This design was run with modified .lib files in place of the original ASAP7 PDK's. Gate delays, capacitances and power were changed (see the excerpt below), so these are not the results of the original ASAP7. The PDK's .lef, .gds and wire RC files are unchanged.

`src/rtl/r4_ifft_seq.sv`:
```
// r4_ifft_seq: sequential radix-4 inverse butterfly.
// Accepts one block of four complex samples through a valid/ready handshake,
// then streams y0..y3 one per output handshake with full backpressure.
//
// Handshake semantics (both ports): a transfer happens on a rising edge where
// valid && ready are both high. A valid source holds its payload stable until
// that transfer. in_ready and out_last are decoded from registered state only,
// so there is no combinational path from in_valid or out_ready to any output.
module r4_ifft_seq #(
  parameter int W     = 4,
  parameter int SCALE = 0
) (
`ifdef USE_POWER_PINS
  inout  wire          vccd1,
  inout  wire          vssd1,
`endif
  input  logic         wb_clk_i,
  input  logic         wb_rst_i,
  input  logic         in_valid,
  output logic         in_ready,
  input  logic [W-1:0] ar0,
  input  logic [W-1:0] ai0,
  input  logic [W-1:0] ar1,
  input  logic [W-1:0] ai1,
  input  logic [W-1:0] ar2,
  input  logic [W-1:0] ai2,
  input  logic [W-1:0] ar3,
  input  logic [W-1:0] ai3,
  output logic         out_valid,
  input  logic         out_ready,
  output logic [W-1:0] out_re,
  output logic [W-1:0] out_im,
  output logic [1:0]   out_idx,
  output logic         out_last,
  output logic         busy
);

  typedef enum logic {IDLE = 1'b0, SEND = 1'b1} state_t;

  state_t       state, state_n;
  logic [W-1:0] smp_r [4];
  logic [W-1:0] smp_i [4];

  logic         cap;
  logic         out_valid_n;
  logic [1:0]   out_idx_n;
  logic [W-1:0] out_re_n, out_im_n;

  // Butterfly operand mux and output index being computed
  logic [W-1:0] src_r [4];
  logic [W-1:0] src_i [4];
  logic [1:0]   sel_k;
  logic [W+1:0] xr [4];
  logic [W+1:0] xi [4];
  logic [W+1:0] sum_re, sum_im;
  logic [W-1:0] y_re, y_im;

  // In IDLE the butterfly sees the incoming block (for y0); in SEND it sees the
  // captured samples and computes the next index.
  always_comb begin
    src_r[0] = ar0; src_i[0] = ai0;
    src_r[1] = ar1; src_i[1] = ai1;
    src_r[2] = ar2; src_i[2] = ai2;
    src_r[3] = ar3; src_i[3] = ai3;
    sel_k    = 2'd0;
    if (state == SEND) begin
      for (int k = 0; k < 4; k++) begin
        src_r[k] = smp_r[k];
        src_i[k] = smp_i[k];
      end
      sel_k = out_idx + 2'd1;
    end
  end

  // Sign-extend to W+2 bits and form the selected inverse-DFT output
  always_comb begin
    for (int k = 0; k < 4; k++) begin
      xr[k] = {{2{src_r[k][W-1]}}, src_r[k]};
      xi[k] = {{2{src_i[k][W-1]}}, src_i[k]};
    end
    sum_re = '0;
    sum_im = '0;
    case (sel_k)
      2'd0: begin
        sum_re = xr[0] + xr[1] + xr[2] + xr[3];
        sum_im = xi[0] + xi[1] + xi[2] + xi[3];
      end
      2'd1: begin
        sum_re = xr[0] - xi[1] - xr[2] + xi[3];
        sum_im = xi[0] + xr[1] - xi[2] - xr[3];
      end
      2'd2: begin
        sum_re = xr[0] - xr[1] + xr[2] - xr[3];
        sum_im = xi[0] - xi[1] + xi[2] - xi[3];
      end
      default: begin
        sum_re = xr[0] + xi[1] - xr[2] - xi[3];
        sum_im = xi[0] - xr[1] - xi[2] + xr[3];
      end
    endcase
    y_re = (SCALE != 0) ? sum_re[W+1:2] : sum_re[W-1:0];
    y_im = (SCALE != 0) ? sum_im[W+1:2] : sum_im[W-1:0];
  end

  // Next-state and next-output decode; everything holds unless a handshake fires
  always_comb begin
    state_n     = state;
    cap         = 1'b0;
    out_valid_n = out_valid;
    out_idx_n   = out_idx;
    out_re_n    = out_re;
    out_im_n    = out_im;
    case (state)
      IDLE: begin
        if (in_valid) begin
          cap         = 1'b1;
          out_re_n    = y_re;
          out_im_n    = y_im;
          out_idx_n   = 2'd0;
          out_valid_n = 1'b1;
          state_n     = SEND;
        end
      end
      SEND: begin
        if (out_ready) begin
          if (out_idx == 2'd3) begin
            out_valid_n = 1'b0;
            out_idx_n   = 2'd0;
            state_n     = IDLE;
          end else begin
            out_idx_n = out_idx + 2'd1;
            out_re_n  = y_re;
            out_im_n  = y_im;
          end
        end
      end
      default: state_n = IDLE;
    endcase
  end

  // State, output and sample registers; reset discards any block in flight
  always_ff @(posedge wb_clk_i) begin
    if (wb_rst_i) begin
      state     <= IDLE;
      out_valid <= 1'b0;
      out_idx   <= 2'd0;
      out_re    <= '0;
      out_im    <= '0;
      for (int k = 0; k < 4; k++) begin
        smp_r[k] <= '0;
        smp_i[k] <= '0;
      end
    end else begin
      state     <= state_n;
      out_valid <= out_valid_n;
      out_idx   <= out_idx_n;
      out_re    <= out_re_n;
      out_im    <= out_im_n;
      if (cap) begin
        smp_r[0] <= ar0; smp_i[0] <= ai0;
        smp_r[1] <= ar1; smp_i[1] <= ai1;
        smp_r[2] <= ar2; smp_i[2] <= ai2;
        smp_r[3] <= ar3; smp_i[3] <= ai3;
      end
    end
  end

  assign in_ready = (state == IDLE) && !wb_rst_i;
  assign busy     = (state == SEND);
  assign out_last = out_valid && (out_idx == 2'd3);

endmodule

```
`config.mk`:
```
export PLATFORM = asap7
export DESIGN_NAME = r4_ifft_seq
export DESIGN_NICKNAME = d
export VERILOG_FILES = /design/src/rtl/r4_ifft_seq.sv
export SDC_FILE = /design/constraint.sdc
export NUM_CORES = 1
export LEC_CHECK = 0
export ABC_AREA = 1
export BC_NLDM_LIB_FILES = /design/modified/asap7sc7p5t_AO_RVT_FF_nldm_211120.lib /design/modified/asap7sc7p5t_INVBUF_RVT_FF_nldm_220122.lib /design/modified/asap7sc7p5t_OA_RVT_FF_nldm_211120.lib /design/modified/asap7sc7p5t_SIMPLE_RVT_FF_nldm_211120.lib /design/modified/asap7sc7p5t_SEQ_RVT_FF_nldm_220123.lib
export BUFFER_PORTS_ARGS = -buffer_cell BUFx2_ASAP7_75t_R
export CELL_PAD_IN_SITES_DETAIL_PLACEMENT = 0
export CELL_PAD_IN_SITES_GLOBAL_PLACEMENT = 1
export CORE_MARGIN = 1.2
export CORE_UTILIZATION = 33
export CORNER = BC
export DETAILED_ROUTE_END_ITERATION = 10
export PLACE_DENSITY_LB_ADDON = 0.15
export REMOVE_ABC_BUFFERS = 1
export SLEW_MARGIN = 30
export SYNTH_ARGS = -nofsm -noshare
export SYNTH_HDL_FRONTEND = slang
export SYNTH_SLANG_ARGS = --single-unit
export TNS_END_PERCENT = 20
```
`constraint.sdc`:
```
# times in ps, capacitances in fF
create_clock -name wb_clk_i -period 360 [get_ports wb_clk_i]
set_input_delay 54 -clock wb_clk_i [delete_from_list [all_inputs] [get_ports wb_clk_i]]
set_output_delay 54 -clock wb_clk_i [all_outputs]
set_load 10 [all_outputs]
```
`asap7_excerpts/config.mk`:
```
# From asap7/config.mk (excerpt)
# A value set with ?= is a default, which the design's own settings replace.
export DONT_USE_CELLS          = *x1p*_ASAP7* *xp*_ASAP7*
export DONT_USE_CELLS          += SDF* ICG*
export IO_PLACER_H             ?= M4
export IO_PLACER_V             ?= M5
export PLACE_DENSITY ?= 0.60
export MIN_ROUTING_LAYER       ?= M2
export MIN_CLK_ROUTING_LAYER   ?= M4
export MAX_ROUTING_LAYER       ?= M7
```
`asap7_excerpts/tech.lef`:
```
# From asap7/lef/asap7_tech_1x_201209.lef (excerpt)
LAYER M1
  TYPE ROUTING ;
  DIRECTION VERTICAL ;
  PITCH 0.036 ;
  WIDTH 0.018 ;
END M1
LAYER M2
  TYPE ROUTING ;
  DIRECTION HORIZONTAL ;
  WIDTH 0.018 ;
  PITCH 0.045 0.036 ;
END M2
LAYER M3
  TYPE ROUTING ;
  DIRECTION VERTICAL ;
  PITCH 0.036 ;
  WIDTH 0.018 ;
END M3
LAYER M4
  TYPE ROUTING ;
  DIRECTION HORIZONTAL ;
  PITCH 0.048 ;
  WIDTH 0.024 ;
END M4
LAYER M5
  TYPE ROUTING ;
  DIRECTION VERTICAL ;
  PITCH 0.048 ;
  WIDTH 0.024 ;
END M5
LAYER M6
  TYPE ROUTING ;
  DIRECTION HORIZONTAL ;
  PITCH 0.064 ;
  WIDTH 0.032 ;
END M6
LAYER M7
  TYPE ROUTING ;
  DIRECTION VERTICAL ;
  PITCH 0.064 ;
  WIDTH 0.032 ;
  TYPE ROUTING ;
  DIRECTION VERTICAL ;
END M7
# From asap7/lef/asap7sc7p5t_28_R_1x_220121a.lef (excerpt)
SITE asap7sc7p5t
  CLASS CORE ;
  SIZE 0.054 BY 0.270 ;
END asap7sc7p5t
```
`asap7_excerpts/setRC.tcl`:
```
# From asap7/setRC.tcl (excerpt)
# kohm/um and fF/um, for estimates until the routed wires are extracted.
set_layer_rc -layer M2 -resistance 4.62311E-02 -capacitance 1.84542E-01
set_layer_rc -layer M3 -resistance 3.63251E-02 -capacitance 1.53955E-01
set_layer_rc -layer M4 -resistance 2.03083E-02 -capacitance 1.89434E-01
set_layer_rc -layer M5 -resistance 1.93005E-02 -capacitance 1.71593E-01
set_layer_rc -layer M6 -resistance 1.18619E-02 -capacitance 1.76146E-01
set_layer_rc -layer M7 -resistance 1.25311E-02 -capacitance 1.47030E-01
set_wire_rc -signal -resistance 3.23151E-02 -capacitance 1.73323E-01
set_wire_rc -clock -resistance 5.13971E-02 -capacitance 1.44549E-01
```
`asap7_excerpts/modified/cells.lib`:
```
/* modified .lib: these are not the original PDK's values */
/* An excerpt, not the whole library; the values are the modified ones that the flow read. Cells:
   for some kinds of gate, the type with the most total area after synthesis of run 1. It also
   covers part of the worst setup path after layout of run 1. Delay tables are given for some arcs
   of that path, cut to the rows and columns near its slews and loads. Of an arc's conditions, only
   those that set its delay on the path are kept. The other tables are samples, cut to their first
   index points. All files have the units and conditions of the first. Everything else is left out.
   */
/* /design/modified/asap7sc7p5t_AO_RVT_FF_nldm_211120.lib (modified) */
library (asap7sc7p5t_AO_RVT_FF_nldm_211120) {
  delay_model : table_lookup;
  capacitive_load_unit (1,ff);
  leakage_power_unit : "1pW";
  time_unit : "1ps";
  voltage_unit : "1V";
  input_threshold_pct_fall : 50;
  input_threshold_pct_rise : 50;
  nom_voltage : 0.77;
  output_threshold_pct_fall : 50;
  output_threshold_pct_rise : 50;
  slew_lower_threshold_pct_fall : 10;
  slew_lower_threshold_pct_rise : 10;
  slew_upper_threshold_pct_fall : 90;
  slew_upper_threshold_pct_rise : 90;
  lu_table_template (delay_template_7x7_x1) {
    variable_1 : input_net_transition;
    variable_2 : total_output_net_capacitance;
  }
  cell (AO32x1_ASAP7_75t_R) {
    area : 0.11664;
    leakage_power () {
      value : 46.1981;
    }
    pin (Y) {
      direction : output;
      function : "(A1 * A2 * A3) + (B1 * B2)";
      max_capacitance : 46.08;
    }
    pin (A1) {
      direction : input;
      capacitance : 0.528136;
    }
    pin (A2) {
      direction : input;
      capacitance : 0.44625;
    }
    pin (A3) {
      direction : input;
      capacitance : 0.491576;
    }
    pin (B1) {
      direction : input;
      capacitance : 0.461614;
    }
    pin (B2) {
      direction : input;
      capacitance : 0.420935;
    }
  }
  cell (AOI21x1_ASAP7_75t_R) {
    area : 0.11664;
    pin (Y) {
      direction : output;
      function : "(!A1 * !B) + (!A2 * !B)";
      max_capacitance : 23.04;
      timing () {
        related_pin : "A2";
        timing_sense : negative_unate;
        timing_type : combinational;
        cell_rise (delay_template_7x7_x1) {
          index_1 ("10, 20");
          index_2 ("0.36, 0.72, 1.44");
          values ( \
            "5.97947, 6.7571, 8.21036", \
            "7.2341, 8.15006, 9.82913" \
          );
        }
      }
    }
    pin (A1) {
      direction : input;
      capacitance : 1.1778;
    }
    pin (A2) {
      direction : input;
      capacitance : 1.03528;
    }
    pin (B) {
      direction : input;
      capacitance : 1.17954;
    }
  }
}
/* /design/modified/asap7sc7p5t_INVBUF_RVT_FF_nldm_220122.lib (modified) */
library (asap7sc7p5t_INVBUF_RVT_FF_nldm_211120) {
  lu_table_template (delay_template_7x7_x1) {
    variable_1 : input_net_transition;
    variable_2 : total_output_net_capacitance;
  }
  cell (BUFx2_ASAP7_75t_R) {
    area : 0.0729;
    leakage_power () {
      value : 63.4944;
    }
    pin (Y) {
      direction : output;
      function : "A";
      max_capacitance : 92.16;
    }
    pin (A) {
      direction : input;
      capacitance : 0.450093;
    }
  }
  cell (BUFx3_ASAP7_75t_R) {
    area : 0.08748;
    pin (Y) {
      direction : output;
      function : "A";
      max_capacitance : 92.16;
      timing () {
        related_pin : "A";
        timing_sense : positive_unate;
        timing_type : combinational;
        cell_fall (delay_template_7x7_x1) {
          index_1 ("10, 20");
          index_2 ("11.52, 23.04, 46.08");
          values ( \
            "14.4333, 20.1599, 31.44", \
            "16.3853, 22.1073, 33.3755" \
          );
        }
      }
    }
    pin (A) {
      direction : input;
      capacitance : 0.54094;
    }
  }
  cell (INVx1_ASAP7_75t_R) {
    area : 0.04374;
    leakage_power () {
      value : 18.2651;
    }
    pin (Y) {
      direction : output;
      function : "!A";
      max_capacitance : 46.08;
      timing () {
        related_pin : "A";
        timing_sense : negative_unate;
        timing_type : combinational;
        cell_rise (delay_template_7x7_x1) {
          index_1 ("5, 10, 20, 40");
          index_2 ("0.72, 1.44, 2.88");
          values ( \
            "3.39772, 4.68966, 7.21948", \
            "4.36463, 5.78979, 8.30821", \
            "5.73298, 7.62604, 10.609", \
            "7.64452, 10.1549, 14.1509" \
          );
        }
      }
    }
    pin (A) {
      direction : input;
      capacitance : 0.629019;
    }
  }
}
/* /design/modified/asap7sc7p5t_OA_RVT_FF_nldm_211120.lib (modified) */
library (asap7sc7p5t_OA_RVT_FF_nldm_211120) {
  lu_table_template (delay_template_7x7_x1) {
    variable_1 : input_net_transition;
    variable_2 : total_output_net_capacitance;
  }
  cell (OA21x2_ASAP7_75t_R) {
    area : 0.10206;
    leakage_power () {
      value : 66.3001;
    }
    pin (Y) {
      direction : output;
      function : "(A1 * B) + (A2 * B)";
      max_capacitance : 92.16;
    }
    pin (A1) {
      direction : input;
      capacitance : 0.544154;
    }
    pin (A2) {
      direction : input;
      capacitance : 0.570671;
    }
    pin (B) {
      direction : input;
      capacitance : 0.559962;
    }
  }
  cell (OAI21x1_ASAP7_75t_R) {
    area : 0.11664;
    pin (Y) {
      direction : output;
      function : "(!A1 * !A2) + (!B)";
      max_capacitance : 46.08;
      timing () {
        related_pin : "B";
        timing_sense : negative_unate;
        timing_type : combinational;
        when : "(!A1 * A2)";
        cell_fall (delay_template_7x7_x1) {
          index_1 ("10, 20");
          index_2 ("0.72, 1.44, 2.88, 5.76, 11.52");
          values ( \
            "8.01763, 9.64827, 12.6666, 18.7088, 30.5654", \
            "9.96004, 12.0911, 15.6904, 21.8228, 33.6316" \
          );
        }
      }
    }
    pin (A1) {
      direction : input;
      capacitance : 1.0905;
    }
    pin (A2) {
      direction : input;
      capacitance : 0.94945;
    }
    pin (B) {
      direction : input;
      capacitance : 1.21342;
    }
  }
}
/* /design/modified/asap7sc7p5t_SIMPLE_RVT_FF_nldm_211120.lib (modified) */
library (asap7sc7p5t_SIMPLE_RVT_FF_nldm_250407) {
  lu_table_template (delay_template_7x7) {
    variable_1 : input_net_transition;
    variable_2 : total_output_net_capacitance;
  }
  power_lut_template (power_template_7x7) {
    variable_1 : input_transition_time;
    variable_2 : total_output_net_capacitance;
  }
  cell (AND2x2_ASAP7_75t_R) {
    area : 0.08748;
    cell_leakage_power : 47.5225;
    leakage_power () {
      value : 47.5225;
    }
    pin (Y) {
      direction : output;
      function : "(A * B)";
      max_capacitance : 92.16;
      timing () {
        related_pin : "B";
        timing_sense : positive_unate;
        timing_type : combinational;
        cell_rise (delay_template_7x7) {
          index_1 ("5, 10, 20");
          index_2 ("2.88, 5.76, 11.52");
          values ( \
            "17.9172, 22.4512, 30.7705", \
            "19.4333, 23.9814, 32.3025", \
            "22.2319, 26.8015, 35.111" \
          );
        }
      }
    }
    pin (A) {
      direction : input;
      capacitance : 0.537251;
    }
    pin (B) {
      direction : input;
      capacitance : 0.54816;
    }
  }
  cell (FAx1_ASAP7_75t_R) {
    area : 0.20412;
    cell_leakage_power : 117.798;
    leakage_power () {
      value : 117.798;
    }
    pin (CON) {
      direction : output;
      function : "(!A * !B) + (!A * !CI) + (!B * !CI)";
      max_capacitance : 46.08;
      timing () {
        related_pin : "A";
        timing_sense : negative_unate;
        timing_type : combinational;
        when : "(B * !CI)";
        cell_rise (delay_template_7x7) {
          index_1 ("10, 20, 40");
          index_2 ("0.72, 1.44");
          values ( \
            "10.3183, 12.8593", \
            "11.9781, 14.519", \
            "14.498, 17.4155" \
          );
        }
      }
      internal_power () {
        related_pin : "CI";
        rise_power (power_template_7x7) {
          index_1 ("5, 10, 20");
          index_2 ("0.72, 1.44");
          values ( \
            "0.665279, 0.669861", \
            "0.655489, 0.662674", \
            "0.640084, 0.650563" \
          );
        }
      }
    }
    pin (SN) {
      direction : output;
      function : "(A * B * !CI) + (A * !B * CI) + (!A * B * CI) + (!A * !B * !CI)";
      max_capacitance : 46.08;
    }
    pin (A) {
      direction : input;
      capacitance : 1.61419;
    }
    pin (B) {
      direction : input;
      capacitance : 1.77116;
    }
    pin (CI) {
      direction : input;
      capacitance : 1.30452;
    }
  }
  cell (NAND2x1_ASAP7_75t_R) {
    area : 0.08748;
    cell_leakage_power : 48.195;
    leakage_power () {
      value : 48.195;
    }
    pin (Y) {
      direction : output;
      function : "(!A) + (!B)";
      max_capacitance : 46.08;
      timing () {
        related_pin : "B";
        timing_sense : negative_unate;
        timing_type : combinational;
        cell_rise (delay_template_7x7) {
          index_1 ("5, 10");
          index_2 ("0.72, 1.44, 2.88");
          values ( \
            "5.17058, 6.89903, 10.1901", \
            "6.47721, 8.2306, 11.5289" \
          );
        }
      }
      internal_power () {
        related_pin : "B";
        rise_power (power_template_7x7) {
          index_1 ("5, 10");
          index_2 ("0.72, 1.44, 2.88");
          values ( \
            "0.269352, 0.294488, 0.317488", \
            "0.245665, 0.267473, 0.29284" \
          );
        }
      }
    }
    pin (A) {
      direction : input;
      capacitance : 0.733706;
    }
    pin (B) {
      direction : input;
      capacitance : 0.734774;
    }
  }
  cell (NOR2x1_ASAP7_75t_R) {
    area : 0.08748;
    cell_leakage_power : 22.4777;
    leakage_power () {
      value : 22.4777;
    }
    pin (Y) {
      direction : output;
      function : "(!A * !B)";
      max_capacitance : 46.08;
      timing () {
        related_pin : "A";
        timing_sense : negative_unate;
        timing_type : combinational;
        cell_rise (delay_template_7x7) {
          index_1 ("5, 10, 20");
          index_2 ("0.72, 1.44, 2.88");
          values ( \
            "7.07036, 9.03887, 12.889", \
            "8.34035, 10.3717, 14.2411", \
            "9.97651, 12.3984, 16.6979" \
          );
        }
      }
    }
    pin (A) {
      direction : input;
      capacitance : 0.958707;
    }
    pin (B) {
      direction : input;
      capacitance : 0.971687;
    }
  }
  cell (OR2x2_ASAP7_75t_R) {
    area : 0.08748;
    cell_leakage_power : 74.7593;
    leakage_power () {
      value : 74.7593;
    }
    pin (Y) {
      direction : output;
      function : "(A) + (B)";
      max_capacitance : 92.16;
      timing () {
        related_pin : "A";
        timing_sense : positive_unate;
        timing_type : combinational;
        cell_rise (delay_template_7x7) {
          index_1 ("5, 10, 20");
          index_2 ("1.44, 2.88");
          values ( \
            "9.57008, 11.1481", \
            "10.6157, 12.1897", \
            "12.5866, 14.1605" \
          );
        }
      }
    }
    pin (A) {
      direction : input;
      capacitance : 0.488001;
    }
    pin (B) {
      direction : input;
      capacitance : 0.486236;
    }
  }
  cell (XOR2x2_ASAP7_75t_R) {
    area : 0.16038;
    cell_leakage_power : 64.6652;
    leakage_power () {
      value : 64.6652;
    }
    pin (Y) {
      direction : output;
      function : "(A * !B) + (!A * B)";
      max_capacitance : 92.16;
      timing () {
        related_pin : "B";
        timing_sense : negative_unate;
        timing_type : combinational;
        when : "A";
        cell_fall (delay_template_7x7) {
          index_1 ("5, 10");
          index_2 ("1.44, 2.88");
          values ( \
            "15.2558, 16.9577", \
            "15.9862, 17.6893" \
          );
        }
      }
    }
    pin (A) {
      direction : input;
      capacitance : 0.746869;
    }
    pin (B) {
      direction : input;
      capacitance : 0.811305;
    }
  }
}
/* /design/modified/asap7sc7p5t_SEQ_RVT_FF_nldm_220123.lib (modified) */
library (asap7sc7p5t_SEQ_RVT_FF_nldm_220123) {
  lu_table_template (delay_template_7x7) {
    variable_1 : input_net_transition;
    variable_2 : total_output_net_capacitance;
  }
  power_lut_template (passive_power_template_7x1) {
    variable_1 : input_transition_time;
  }
  cell (DFFHQNx1_ASAP7_75t_R) {
    area : 0.2916;
    leakage_power () {
      value : 100.968;
    }
    pin (QN) {
      direction : output;
      function : "IQN";
      max_capacitance : 46.08;
      timing () {
        related_pin : "CLK";
        timing_sense : non_unate;
        timing_type : rising_edge;
        cell_fall (delay_template_7x7) {
          index_1 ("10, 20, 40");
          index_2 ("0.72, 1.44, 2.88, 5.76");
          values ( \
            "22.6098, 25.0025, 28.8737, 34.8092", \
            "24.4289, 26.8222, 30.6893, 36.6268", \
            "27.0634, 29.4494, 33.3156, 39.253" \
          );
        }
      }
    }
    pin (CLK) {
      direction : input;
      capacitance : 0.443708;
      internal_power () {
        when : "(!D * !QN)";
        fall_power (passive_power_template_7x1) {
          index_1 ("5, 10");
          values ( \
            "0.598549, 0.593718" \
          );
        }
      }
    }
    pin (D) {
      direction : input;
      capacitance : 0.528147;
    }
    ff (IQN,IQNN) {
      clocked_on : "CLK";
      next_state : "!D";
    }
  }
}
```
Results with the modified .lib:
; Use of the excerpt's cells after synthesis of run 1
[synth_cell_usage]
columns = lib_cell, count, total_area_um2
row1 = DFFHQNx1, 44, 12.830
row2 = FAx1, 50, 10.206
row3 = NAND2x1, 83, 7.261
row4 = INVx1, 118, 5.161
row5 = XOR2x2, 25, 4.010
row6 = AO32x1, 34, 3.966
row7 = OA21x2, 23, 2.347
row8 = AOI21x1, 16, 1.866
row9 = BUFx2, 20, 1.458
row10 = NOR2x1, 11, 0.962
row11 = OAI21x1, 8, 0.933
row12 = AND2x2, 7, 0.612
row13 = OR2x2, 7, 0.612
row14 = BUFx3, 2, 0.175
row15 = types not in the excerpt (16), 62, 7.829
row16 = total, 510, 60.230

; Slew, load and delay along the final worst setup path of run 1
; With extracted wires. A load is pins plus wire; the timer also models wire resistance, so a delay can differ from the table's value at that load.
[layout_path_start]
kind = reg-to-reg
launch_clock_arrival_ps = 25.7
[layout_arcs]
columns = lib_cell, pins, edges, input_wire_delay_ps, input_slew_ps, fanout, load_fF, arc_delay_ps, out_arrival_ps
row1 = DFFHQNx1, CLK -> QN, rise -> fall, 0.0, 11.1, 2, 1.85, 26.2, 52.0
row2 = BUFx3, A -> Y, fall -> fall, 0.1, 13.4, 31, 30.10, 18.3, 70.3
row3 = NAND2x1, A -> Y, fall -> rise, 16.3, 60.5, 1, 1.28, 18.6, 105.2
row4 = OAI21x1, B -> Y, rise -> fall, 0.1, 19.6, 5, 5.32, 20.5, 125.7
row5 = INVx1, A -> Y, fall -> rise, 0.7, 36.8, 1, 1.80, 10.7, 137.1
row6 = FAx1, B -> SN, rise -> fall, 0.1, 13.3, 2, 2.47, 33.4, 170.6
row7 = FAx1, CI -> SN, fall -> fall, 0.2, 35.2, 1, 0.85, 24.2, 194.9
row8 = INVx1, A -> Y, fall -> rise, 0.1, 17.0, 1, 0.58, 5.0, 200.0
row9 = AND2x2, B -> Y, rise -> rise, 0.0, 5.6, 2, 2.98, 18.2, 218.2
row10 = FAx1, CI -> CON, rise -> fall, 0.1, 14.2, 1, 1.68, 11.9, 230.2
row11 = FAx1, A -> CON, fall -> rise, 0.1, 17.3, 1, 0.93, 12.3, 242.6
row12 = XNOR2x2, A -> Y, rise -> fall, 0.1, 19.5, 1, 1.17, 21.8, 264.4
row13 = XOR2x2, B -> Y, fall -> rise, 0.2, 6.3, 1, 0.84, 18.2, 282.9
row14 = XOR2x2, B -> Y, rise -> fall, 0.1, 5.7, 1, 0.79, 14.6, 297.5
row15 = NAND2x1, B -> Y, fall -> rise, 0.1, 5.4, 1, 1.37, 6.8, 304.3
row16 = OAI21x1, B -> Y, rise -> fall, 0.2, 11.9, 1, 1.26, 9.7, 314.1
row17 = AOI21x1, A2 -> Y, fall -> rise, 0.1, 11.6, 1, 0.64, 6.8, 321.0
[layout_path_end]
arrival_time_ps = 321.1
t_required_ps = 381.6
path_slack_ps = 60.5

Results with the modified .lib:
==> metrics.md, run 1 <==
| Metric | Value |
|---|---|
| Netlist cell types | 30 |
| Final setup violating endpoints | 0 |
| Most used cell, CP | FAx1 |
| Max frequency | 3.34 GHz |
| Synth warn | 1 |
| Critical path's slowest cell | FAx1 |
| Die height | 15.9 µm |
| CTS H-tree lvls | 2 |
| Max Cap Violations | 0 |
| Crit path launch | busy$_SDFF_PP0_ |
| Gpl congestion | 0.581 |
| Ports | 50 |
| Largest net degree at the start of global routing | 35 |
| DRT Wirelength | 1240 µm |
| Gate Count Post-Synth | 510 |
| Tot GR Track Use | 6.32% |
| Antenna Diode Count | 0 |
| HP Start | smp_r[1][1]$_SDFFCE_PN0P_ |
| First-pass GRT wire length | 1990 µm |
| Critical R2R Launch | busy$_SDFF_PP0_ |
| Fin nets | 630 |
| Layout Skew | 1.57 ps |
| M4 WL | 76 µm |
| DR vias/cell | 6.27 |
| Die X-Extent | 15.9 µm |
| Vias in the first global route | 3,949 |
| HPWL Detailed | 1010 µm |
| Drt pass-1 iters | 4 |
| Top fanout value on the critical path | 31 |
| # hold bufs at CTS | 0 |
| FF+latch count, synth | 44 |
| Clock root buffer | BUFx4 |
| Synth Area per Inst | 0.118 µm² |
| Most common cell after layout, fill and taps aside | INVx1 |
| Area of the mapped netlist | 60.2 µm² |
| R2R depth | 16 |
| Max VDD drop | 0.00263 V |
| Final hold slack | 28.4 ps |
| Crit share post-route | 83.2% |
| WS Path Type | flip-flop to flip-flop |
| Hold Path Sink | smp_r[1][1]$_SDFFCE_PN0P_ |
| Clk buf depth | 2 |
| Wire per inst | 1.92 µm |
| Core area | 178 µm² |
| Fraction of layout cells with a size suffix above 1 | 26.6% |
| Status | completed |
| Post-route ant nets | 0 |
| Crit-path max cell delay | 33 ps |
| Via Count | 4,034 |
| 1st-iter DRT viols | 84 |
| Critical path startpoint category | flip-flop |
| TNS Setup | 0 ps |
| DIE AREA | 253 µm² |
| Reg-to-reg slack, setup | 61 ps |
| CTS Buf Count | 5 |
| Std-Cell Rows | 49 |
| Clock Latency Late Sink | 26 ps |
| Worst slew margin | 56.3% |
| CTS tree | done |
| Hold path depth | 2 |
| Max Transition Viols Final | 0 |
| Critical path arrival | 321 ps |
| Number of I/O port buffers | 49 |
| CP Capture Type | flip-flop |
| Cell Pwr Density | 14,600 nW/µm² |
| CP required | 382 ps |
| Seq/Total Area, Yosys | 21.3% |
| Clock slew at reported path FFs | 11 ps |
| Grt ovf | 0 |
| Starting density of the core | 33.9% |
| Final number of hold-violating endpoints | 0 |
| Post-cts resize count | 0 |
| Final min period | 299 ps |
| WL M2 | 513 µm |
| Clock sink total | 44 |
| Unrepaired setup endpoints after global routing | false |
| Worst Max-Slew Pin Slew | 140 ps |
| Leakage power | 26.2 nW |
| M3 WL post-DR | 596 µm |
| Crit path cell chain | BUFx3 > NAND2x1 > OAI21x1 > INVx1 > FAx1 > FAx1 > INVx1 > AND2x2 > FAx1 > FAx1 > XNOR2x2 > XOR2x2 > XOR2x2 > NAND2x1 > OAI21x1 > AOI21x1 |
| Area delta synth->final | 8.86% |
| Reg-to-reg critical path endpoint | out_re[3]$_SDFFE_PP0P_ |
| Post-CTS setup buffer count | 0 |
| HP Class | flip-flop to flip-flop |
| Most frequent cells in the layout | INVx1 (118), NAND2x1 (83), BUFx2 (51) |
| DRC viols | 0 |
[per-stage QoR]
step / instances / total power [W] / util [%] / setup slack [ps] / instance area (µm²)
5_1_grt: 643 / 0.00101 / 36.9 / 51.7 / 65.6
2_1_floorplan: 486 / 0.000804 / - / 12.6 / 58.2
3_3_place_gp: 635 / 0.000878 / 36.4 / 73.9 / 64.8
6_report: 643 / 0.000960 / 36.9 / 60.5 / 65.6
4_1_cts: 643 / 0.000973 / 36.9 / 73.3 / 65.6
3_5_place_dp: 635 / 0.000880 / 36.4 / 68.6 / 64.8
[critical path: cells and delay by family (launching register included)]
kind            cells  cell delay, ps
simple gates        3              44
buf+inv             3              34
compound gates      3              37
xor+xnor            3              55
flops               1              26
fa+ha+maj           4              82
[report_power, final]
part           internal [W]  switching [W]  total [W]
clock network     0.0000365      0.0000546  0.0000911
registers          0.000172     0.00000889   0.000181
logic              0.000351       0.000337   0.000688
[synthesized netlist by cell type, drive strengths merged]
cell	n	area, µm²
NOR2	12	1.11
AOI21	16	1.87
AO22	1	0.131
NAND3	9	1.44
BUF	24	2.04
MAJ	2	0.262
OAI22	1	0.146
INV	121	5.35
XNOR2	15	2.41
AND2	7	0.612
AND3	3	0.262
DFFHQN	44	12.8
XOR2	25	4.01
OR2	7	0.612
OAI21	8	0.933
AO221	2	0.292
FA	50	10.2
NAND2	85	7.55
OA21	23	2.35
AO21	20	1.76
AO32	34	3.97
OR3	1	0.0875
[cell families after synthesis]
| logic type | share of synthesized area (%) |
|---|---|
| buffers and inverters | 12.3 |
| DFF | 21.3 |
| xor gates and xnor gates | 10.7 |
| AOI/OAI and AO/OA | 19.0 |
| adders and majority gates | 17.4 |
| and+or+nand+nor | 19.4 |
[how the worst max path moves through the flow]
stage,endpoint,slack (ps)
2_1_floorplan,out_im[3]$_SDFFE_PP0P_,13
3_3_place_gp,out_re[3]$_SDFFE_PP0P_,74
3_5_place_dp,out_re[3]$_SDFFE_PP0P_,69
4_1_cts,out_re[3]$_SDFFE_PP0P_,73
5_1_grt,out_re[3]$_SDFFE_PP0P_,52
6_report,out_re[3]$_SDFFE_PP0P_,61
[routing by layer]
layer	share of wire, %	vias to the layer above	GRT usage (%)
M2	42	2300	14.4
M4	6.2	37	1.86
M7	0	-	0
M3	48	154	12.6
M5	4.0	0	1.96
M6	0	0	0
M1	-	1543	-
[flip-flops by register name, indices dropped and copies added, names as in the netlist]
register	cells
out_valid	1
smp_i	16
busy	1
smp_r	16
out_idx	2
out_re	4
out_im	4
[final cells by class]
class | count | area [µm²]
inverters | 121 | 5.35
repair buffers | 51 | 3.75
fillers | 951 | 112
well taps | 98 | 2.86
clock buffers | 8 | 0.773
multi-input cells | 321 | 40.0
flip-flops and latches | 44 | 12.8
(Power assumes the default switching activity.)
==> run 2, diff against run 1 <==
Clock period 360 ps to 245 ps, I/O delays scaled along.
Results with the modified .lib:
==> run 2 against run 1 <==
  * The run now ends with negative setup slack unresolved
  * Count of clock-buffer cells in the layout unchanged
  * Critical endpoint unchanged
  * Die area stayed put
  * Register-to-register slack got worse by 62 ps
  * Design area increased by 10%
  * Largest cell class unchanged
  * Sequential share of layout area decreased by 1.9 points
  * Critical path depth increased by 1
  * Sequential power up 47%
  * Power is 59% higher
  * Flip-flop and latch count stayed put
  * Largest power group unchanged
==> metrics.md, run 2 (synthesized netlist as in run 1, its figures left out) <==
| Metric | Value |
|---|---|
| Clock sink total | 44 |
| Fraction of layout cells with a size suffix above 1 | 36.5% |
| Worst Max-Slew Pin Slew | 70.4 ps |
| Critical R2R Launch | busy$_SDFF_PP0_ |
| M3 WL post-DR | 618 µm |
| Sequential Power Share | 17.4% |
| Largest net degree at the start of global routing | 35 |
| Leakage power | 30.3 nW |
| Area occupied by multi-input gates | 40.4 µm² |
| Most frequent cells in the layout | INVx1 (111), NAND2x1 (80), BUFx3 (60) |
| Die X-Extent | 15.9 µm |
| Antenna Diode Count | 0 |
| CTS H-tree lvls | 2 |
| CP Capture Type | flip-flop |
| Reg-to-reg critical path endpoint | out_re[3]$_SDFFE_PP0P_ |
| Logic pwr share | 73.7% |
| Tot GR Track Use | 6.51% |
| Clock Latency Late Sink | 26 ps |
| 1st-iter DRT viols | 92 |
| CTS tree | done |
| DRC viols | 0 |
| Crit path launch | busy$_SDFF_PP0_ |
| Clock Power Share | 8.9% |
| HP Class | primary input to flip-flop |
| Via Count | 4,320 |
| Number of I/O port buffers | 49 |
| Fin util | 40.7% |
| Crit share post-route | 101% |
| First-pass GRT wire length | 2070 µm |
| Clk buf depth | 2 |
| Area delta synth->final | 20.3% |
| Filler instances | 954 |
| Most common cell after layout, fill and taps aside | INVx1 |
| M4 WL | 70 µm |
| Critical path startpoint category | flip-flop |
| CTS Buf Count | 5 |
| # hold bufs at CTS | 0 |
| Sequential cell area | 12.8 µm² |
| Violated checks | negative setup slack |
| Final setup violating endpoints | 1 |
| Drt pass-1 iters | 4 |
| WS Path Type | flip-flop to flip-flop |
| CP endpoint | out_re[3]$_SDFFE_PP0P_ |
| WL M2 | 544 µm |
| Status | complete, but fails checks |
| Fin nets | 698 |
| Reg-to-reg slack, setup | -1 ps |
| Final number of hold-violating endpoints | 0 |
| Worst slew margin | 78.0% |
| DR top layer | M5 |
| Cell Pwr Density | 21,100 nW/µm² |
| Unrepaired setup endpoints after global routing | true |
| Clock root buffer | BUFx4 |
| Std-Cell Rows | 49 |
| Max frequency | 4.06 GHz |
| HPWL Detailed | 1060 µm |
| Post-route ant nets | 0 |
| Total power | 0.00153 W |
| Vias in the first global route | 4,187 |
| DRT Wirelength | 1280 µm |
| R2R depth | 17 |
| Clock slew at reported path FFs | 12 ps |
| Final worst slack | -1.28 ps |
| Critical path arrival | 268 ps |
| DIE AREA | 253 µm² |
| Final min period | 246 ps |
| DP Area | 69.9 µm² |
| Grt ovf | 0 |
| DR vias/cell | 6.08 |
| Top flop regs | smp_i (16), smp_r (16) |
| CP required | 266 ps |
| Net Switching | 0.000623 W |
| Die height | 15.9 µm |
| Design area | 72.4 µm² |
| Ports | 50 |
| Wire per inst | 1.79 µm |
| Layout Skew | 1.41 ps |
| Max Cap Violations | 0 |
| Max VDD drop | 0.00345 V |
| Max Transition Viols Final | 0 |
| Gpl congestion | 0.551 |
| Starting density of the core | 33.9% |
| Core area | 178 µm² |
| Top fanout value on the critical path | 5 |
| Sw Share | 40.7% |
| Pint | 0.000907 W |
-- run 2: power groups by stage --
stage               combinational (W)  sequential (W)  clock [W]
global route                  0.00118        0.000268   0.000150
detailed placement            0.00110        0.000273          0
finish                        0.00113        0.000266   0.000136
floorplan                    0.000905        0.000276          0
CTS                           0.00112        0.000267   0.000143
global placement              0.00110        0.000273          0
-- run 2: cell type report --
cell class / count / area share (%)
Inverter: 121 / 7.57
Clock buffer: 8 / 1.07
Tap cell: 98 / 3.94
Sequential cell: 44 / 17.7
Timing Repair inverter: 1 / 0.0805
Multi-Input combinational cell: 321 / 55.7
Timing Repair Buffer: 118 / 13.9
-- run 2: stage by stage --
| stage | TNS, ps | setup WS, ps | instances | hold WS, ps |
|---|---|---|---|---|
| floorplan | -488 | -102 | 486 | 27.5 |
| global placement | -23.6 | -14.5 | 691 | 28.1 |
| detailed placement | -25.3 | -14.6 | 691 | 28.6 |
| CTS | -0.0578 | -0.0578 | 705 | 19.6 |
| global route | -20.8 | -10.5 | 711 | 18.5 |
| finish | -1.28 | -1.28 | 711 | 20.7 |
-- run 2: what timing repair did --
item | in CTS | in global routing
resized for setup | 13 | 9
setup buffers | 5 | 6
setup endpoints to repair | 2 | 2
cloned | 1 | 0
pin swaps | 20 | 26
-- run 2: critical path, cell delays in order (launching register included) --
cell and delay (ps):
DFFHQNx1 30, BUFx3 10, INVx2 4, OA21x2 20, BUFx6f 8, FAx1 19, BUFx3 10, FAx1 18
INVx1 6, AND2x4 15, FAx1 10, FAx1 12, XNOR2x2 21, XOR2x2 18, XOR2x2 15, NAND2x1 7
OAI21x1 9, AOI21x1 7
-- run 2: worst min path at each step --
stage | from | endpoint | slack [ps] | cells after the start
after global placement | smp_r[1][1]$_SDFFCE_PN0P_ | smp_r[1][1]$_SDFFCE_PN0P_ | 28 | 2
after detailed placement | smp_r[1][1]$_SDFFCE_PN0P_ | smp_r[1][1]$_SDFFCE_PN0P_ | 29 | 2
after CTS | ai2[0] | smp_i[2][0]$_SDFFCE_PN0P_ | 20 | 2
after global routing | ai2[0] | smp_i[2][0]$_SDFFCE_PN0P_ | 19 | 2
after floorplan | smp_r[1][1]$_SDFFCE_PN0P_ | smp_r[1][1]$_SDFFCE_PN0P_ | 27 | 2
final | ar0[1] | smp_r[0][1]$_SDFFCE_PN0P_ | 21 | 2
-- run 2: metal layers --
metal | track usage [%] | vias up
M7 | 0 | -
M6 | 0 | 0
M5 | 1.79 | 0
M4 | 1.70 | 34
M3 | 12.9 | 153
M2 | 15.2 | 2455
M1 | - | 1678
==> run 3, diff against run 2 <==
Settings changed: REMOVE_ABC_BUFFERS 1 to default.
Results with the modified .lib:
==> run 3 against run 2 <==
  * The run still ends with negative setup slack unresolved
  * Power down 0.61%
  * Global-route usage up 0.41 points
  * Clock skew up 0.78 ps
  * Sequential share of layout area up 0.13 points
  * Hold slack worse by 0.97 ps
  * Count of clock-buffer cells in the layout down 2
  * Flip-flop and latch count unchanged
  * Clock power about the same
  * Critical path type unchanged
  * Largest cell class unchanged
==> metrics.md, run 3 (synthesized netlist as in run 1, its figures left out) <==
| Metric | Value |
|---|---|
| Status | complete, but fails checks |
| Violated checks | negative setup slack |
| CP Capture Type | flip-flop |
| Max Transition Viols Final | 0 |
| Most frequent cells in the layout | INVx1 (111), NAND2x1 (80), BUFx3 (61) |
| Sequential Power Share | 17.5% |
| CTS tree | done |
| Starting density of the core | 33.9% |
| WS Path Type | flip-flop to flip-flop |
| Grt ovf | 0 |
| Crit path launch | busy$_SDFF_PP0_ |
| HP Start | ar0[3] |
| Vias in the first global route | 4,101 |
| Core area | 178 µm² |
| Number of I/O port buffers | 49 |
| Max frequency | 4.05 GHz |
| Finished Layout Cells | 708 |
| Fin nets | 695 |
| Final worst slack | -1.74 ps |
| Worst Max-Slew Pin Slew | 65.1 ps |
| Via Count | 4,320 |
| DR vias/cell | 6.10 |
| Gpl congestion | 0.610 |
| Cell Pwr Density | 21,100 nW/µm² |
| Clock Power Share | 9.0% |
| Clk buf depth | 2 |
| Clock sink total | 44 |
| Die X-Extent | 15.9 µm |
| Clock slew at reported path FFs | 14 ps |
| Area delta synth->final | 19.4% |
| Layout Skew | 2.18 ps |
| CTS Buf Count | 5 |
| CTS H-tree lvls | 2 |
| Max Cap Violations | 0 |
| Top fanout value on the critical path | 7 |
| CP required | 266 ps |
| Sw Share | 41.3% |
| Post-route ant nets | 0 |
| Filler instances | 942 |
| Final number of hold-violating endpoints | 0 |
| Critical path arrival | 268 ps |
| First-pass GRT wire length | 2170 µm |
| Fin util | 40.4% |
| DRC viols | 0 |
| Wire per inst | 1.93 µm |
| Antenna Diode Count | 0 |
| Crit share post-route | 101% |
| Final min period | 247 ps |
| Drt pass-1 iters | 4 |
| Placed cell count | 683 |
| Worst slew margin | 79.7% |
| HPWL Detailed | 1150 µm |
| Largest net degree at the start of global routing | 35 |
| Clock Latency Late Sink | 27 ps |
| Std-Cell Rows | 49 |
| Hold path depth | 2 |
| Tot GR Track Use | 6.92% |
| Pint | 0.000892 W |
| Top flop regs | smp_i (16), smp_r (16) |
| Max VDD drop | 0.00479 V |
| Leakage power | 30.0 nW |
| DP Worst Slack | -17.8 ps |
| Die height | 15.9 µm |
| Fraction of layout cells with a size suffix above 1 | 36.1% |
| Logic pwr share | 73.5% |
| Final hold slack | 19.7 ps |
| Net Switching | 0.000628 W |
| Clock root buffer | BUFx4 |
| Critical R2R Launch | busy$_SDFF_PP0_ |
| Ports | 50 |
| Unrepaired setup endpoints after global routing | true |
| Final setup violating endpoints | 2 |
| R2R depth | 16 |
| DIE AREA | 253 µm² |
| Syn Nets | 596 |
| DRT Wirelength | 1370 µm |
| Critical path startpoint category | flip-flop |
| 1st-iter DRT viols | 112 |
| Most common cell after layout, fill and taps aside | INVx1 |
| HP Class | primary input to flip-flop |
==> run 3: cell types whose count changed in the layout (fill, tap and decap cells not counted), sizes merged <==
cell / delta
BUF: -5
INV: +2
==> run 3: power by group through the flow <==
stage | sequential [W] | clock (W) | combinational [W]
floorplan | 0.000272 | 0 | 0.000933
global placement | 0.000273 | 0 | 0.00109
detailed placement | 0.000273 | 0 | 0.00110
CTS | 0.000267 | 0.000142 | 0.00112
global route | 0.000268 | 0.000150 | 0.00118
finish | 0.000266 | 0.000137 | 0.00112
==> run 3: final cells by class <==
type,instances,area (µm²),share of cell area (%)
Sequential cell,44,12.8,17.8
Clock buffer,6,0.583,0.811
Tap cell,98,2.86,3.97
Inverter,121,5.50,7.64
Timing Repair inverter,1,0.0583,0.0811
Clock inverter,2,0.175,0.243
Multi-Input combinational cell,321,40.4,56.1
Timing Repair Buffer,115,9.58,13.3
==> run 3: final timing paths <==
| path | slack (ps) | endpoint |
|---|---|---|
| min reg2reg | 28 | smp_r[1][1]$_SDFFCE_PN0P_ |
| max | -2 | out_re[3]$_SDFFE_PP0P_ |
| max reg2reg | -2 | out_re[3]$_SDFFE_PP0P_ |
| min | 20 | smp_r[0][3]$_SDFFCE_PN0P_ |
==> run 3: repair_timing <==
| item | in CTS | in global routing |
|---|---|---|
| pin swaps | 33 | 5 |
| endpoints found under the setup margin | 2 | 2 |
| resized for setup | 16 | 3 |
| setup buffers | 17 | 0 |
| cloned | 1 | 0 |
| hold buffers | 0 | 0 |
==> run 3: metrics by stage <==
step	setup TNS, ps	instance area (µm²)	total power (W)
2_1_floorplan	-69.0	60.9	0.00120
3_3_place_gp	-28.7	69.1	0.00137
3_5_place_dp	-35.0	69.1	0.00137
4_1_cts	-3.10	71.8	0.00153
5_1_grt	-24.4	71.9	0.00159
6_report	-3.09	71.9	0.00152
==> run 3: metal layers <==
metal	track usage, %	up-vias	wire, µm
M7	0	-	0
M6	0	0	0
M1	-	1670	-
M5	1.27	0	28
M2	16.5	2430	574
M4	2.45	27	112
M3	13.4	193	652
==> run 3: critical path, cell delays in order, from the launching register on <==
cell      delay [ps]
DFFHQNx1          33
INVx2              9
BUFx3              9
OA21x2            20
FAx1              22
BUFx3             10
FAx1              18
INVx1              6
AND2x4            16
FAx1              10
FAx1              11
XNOR2x2           21
XOR2x2            18
XOR2x2            14
NAND2x1            7
OAI21x1            9
AOI21x1            7
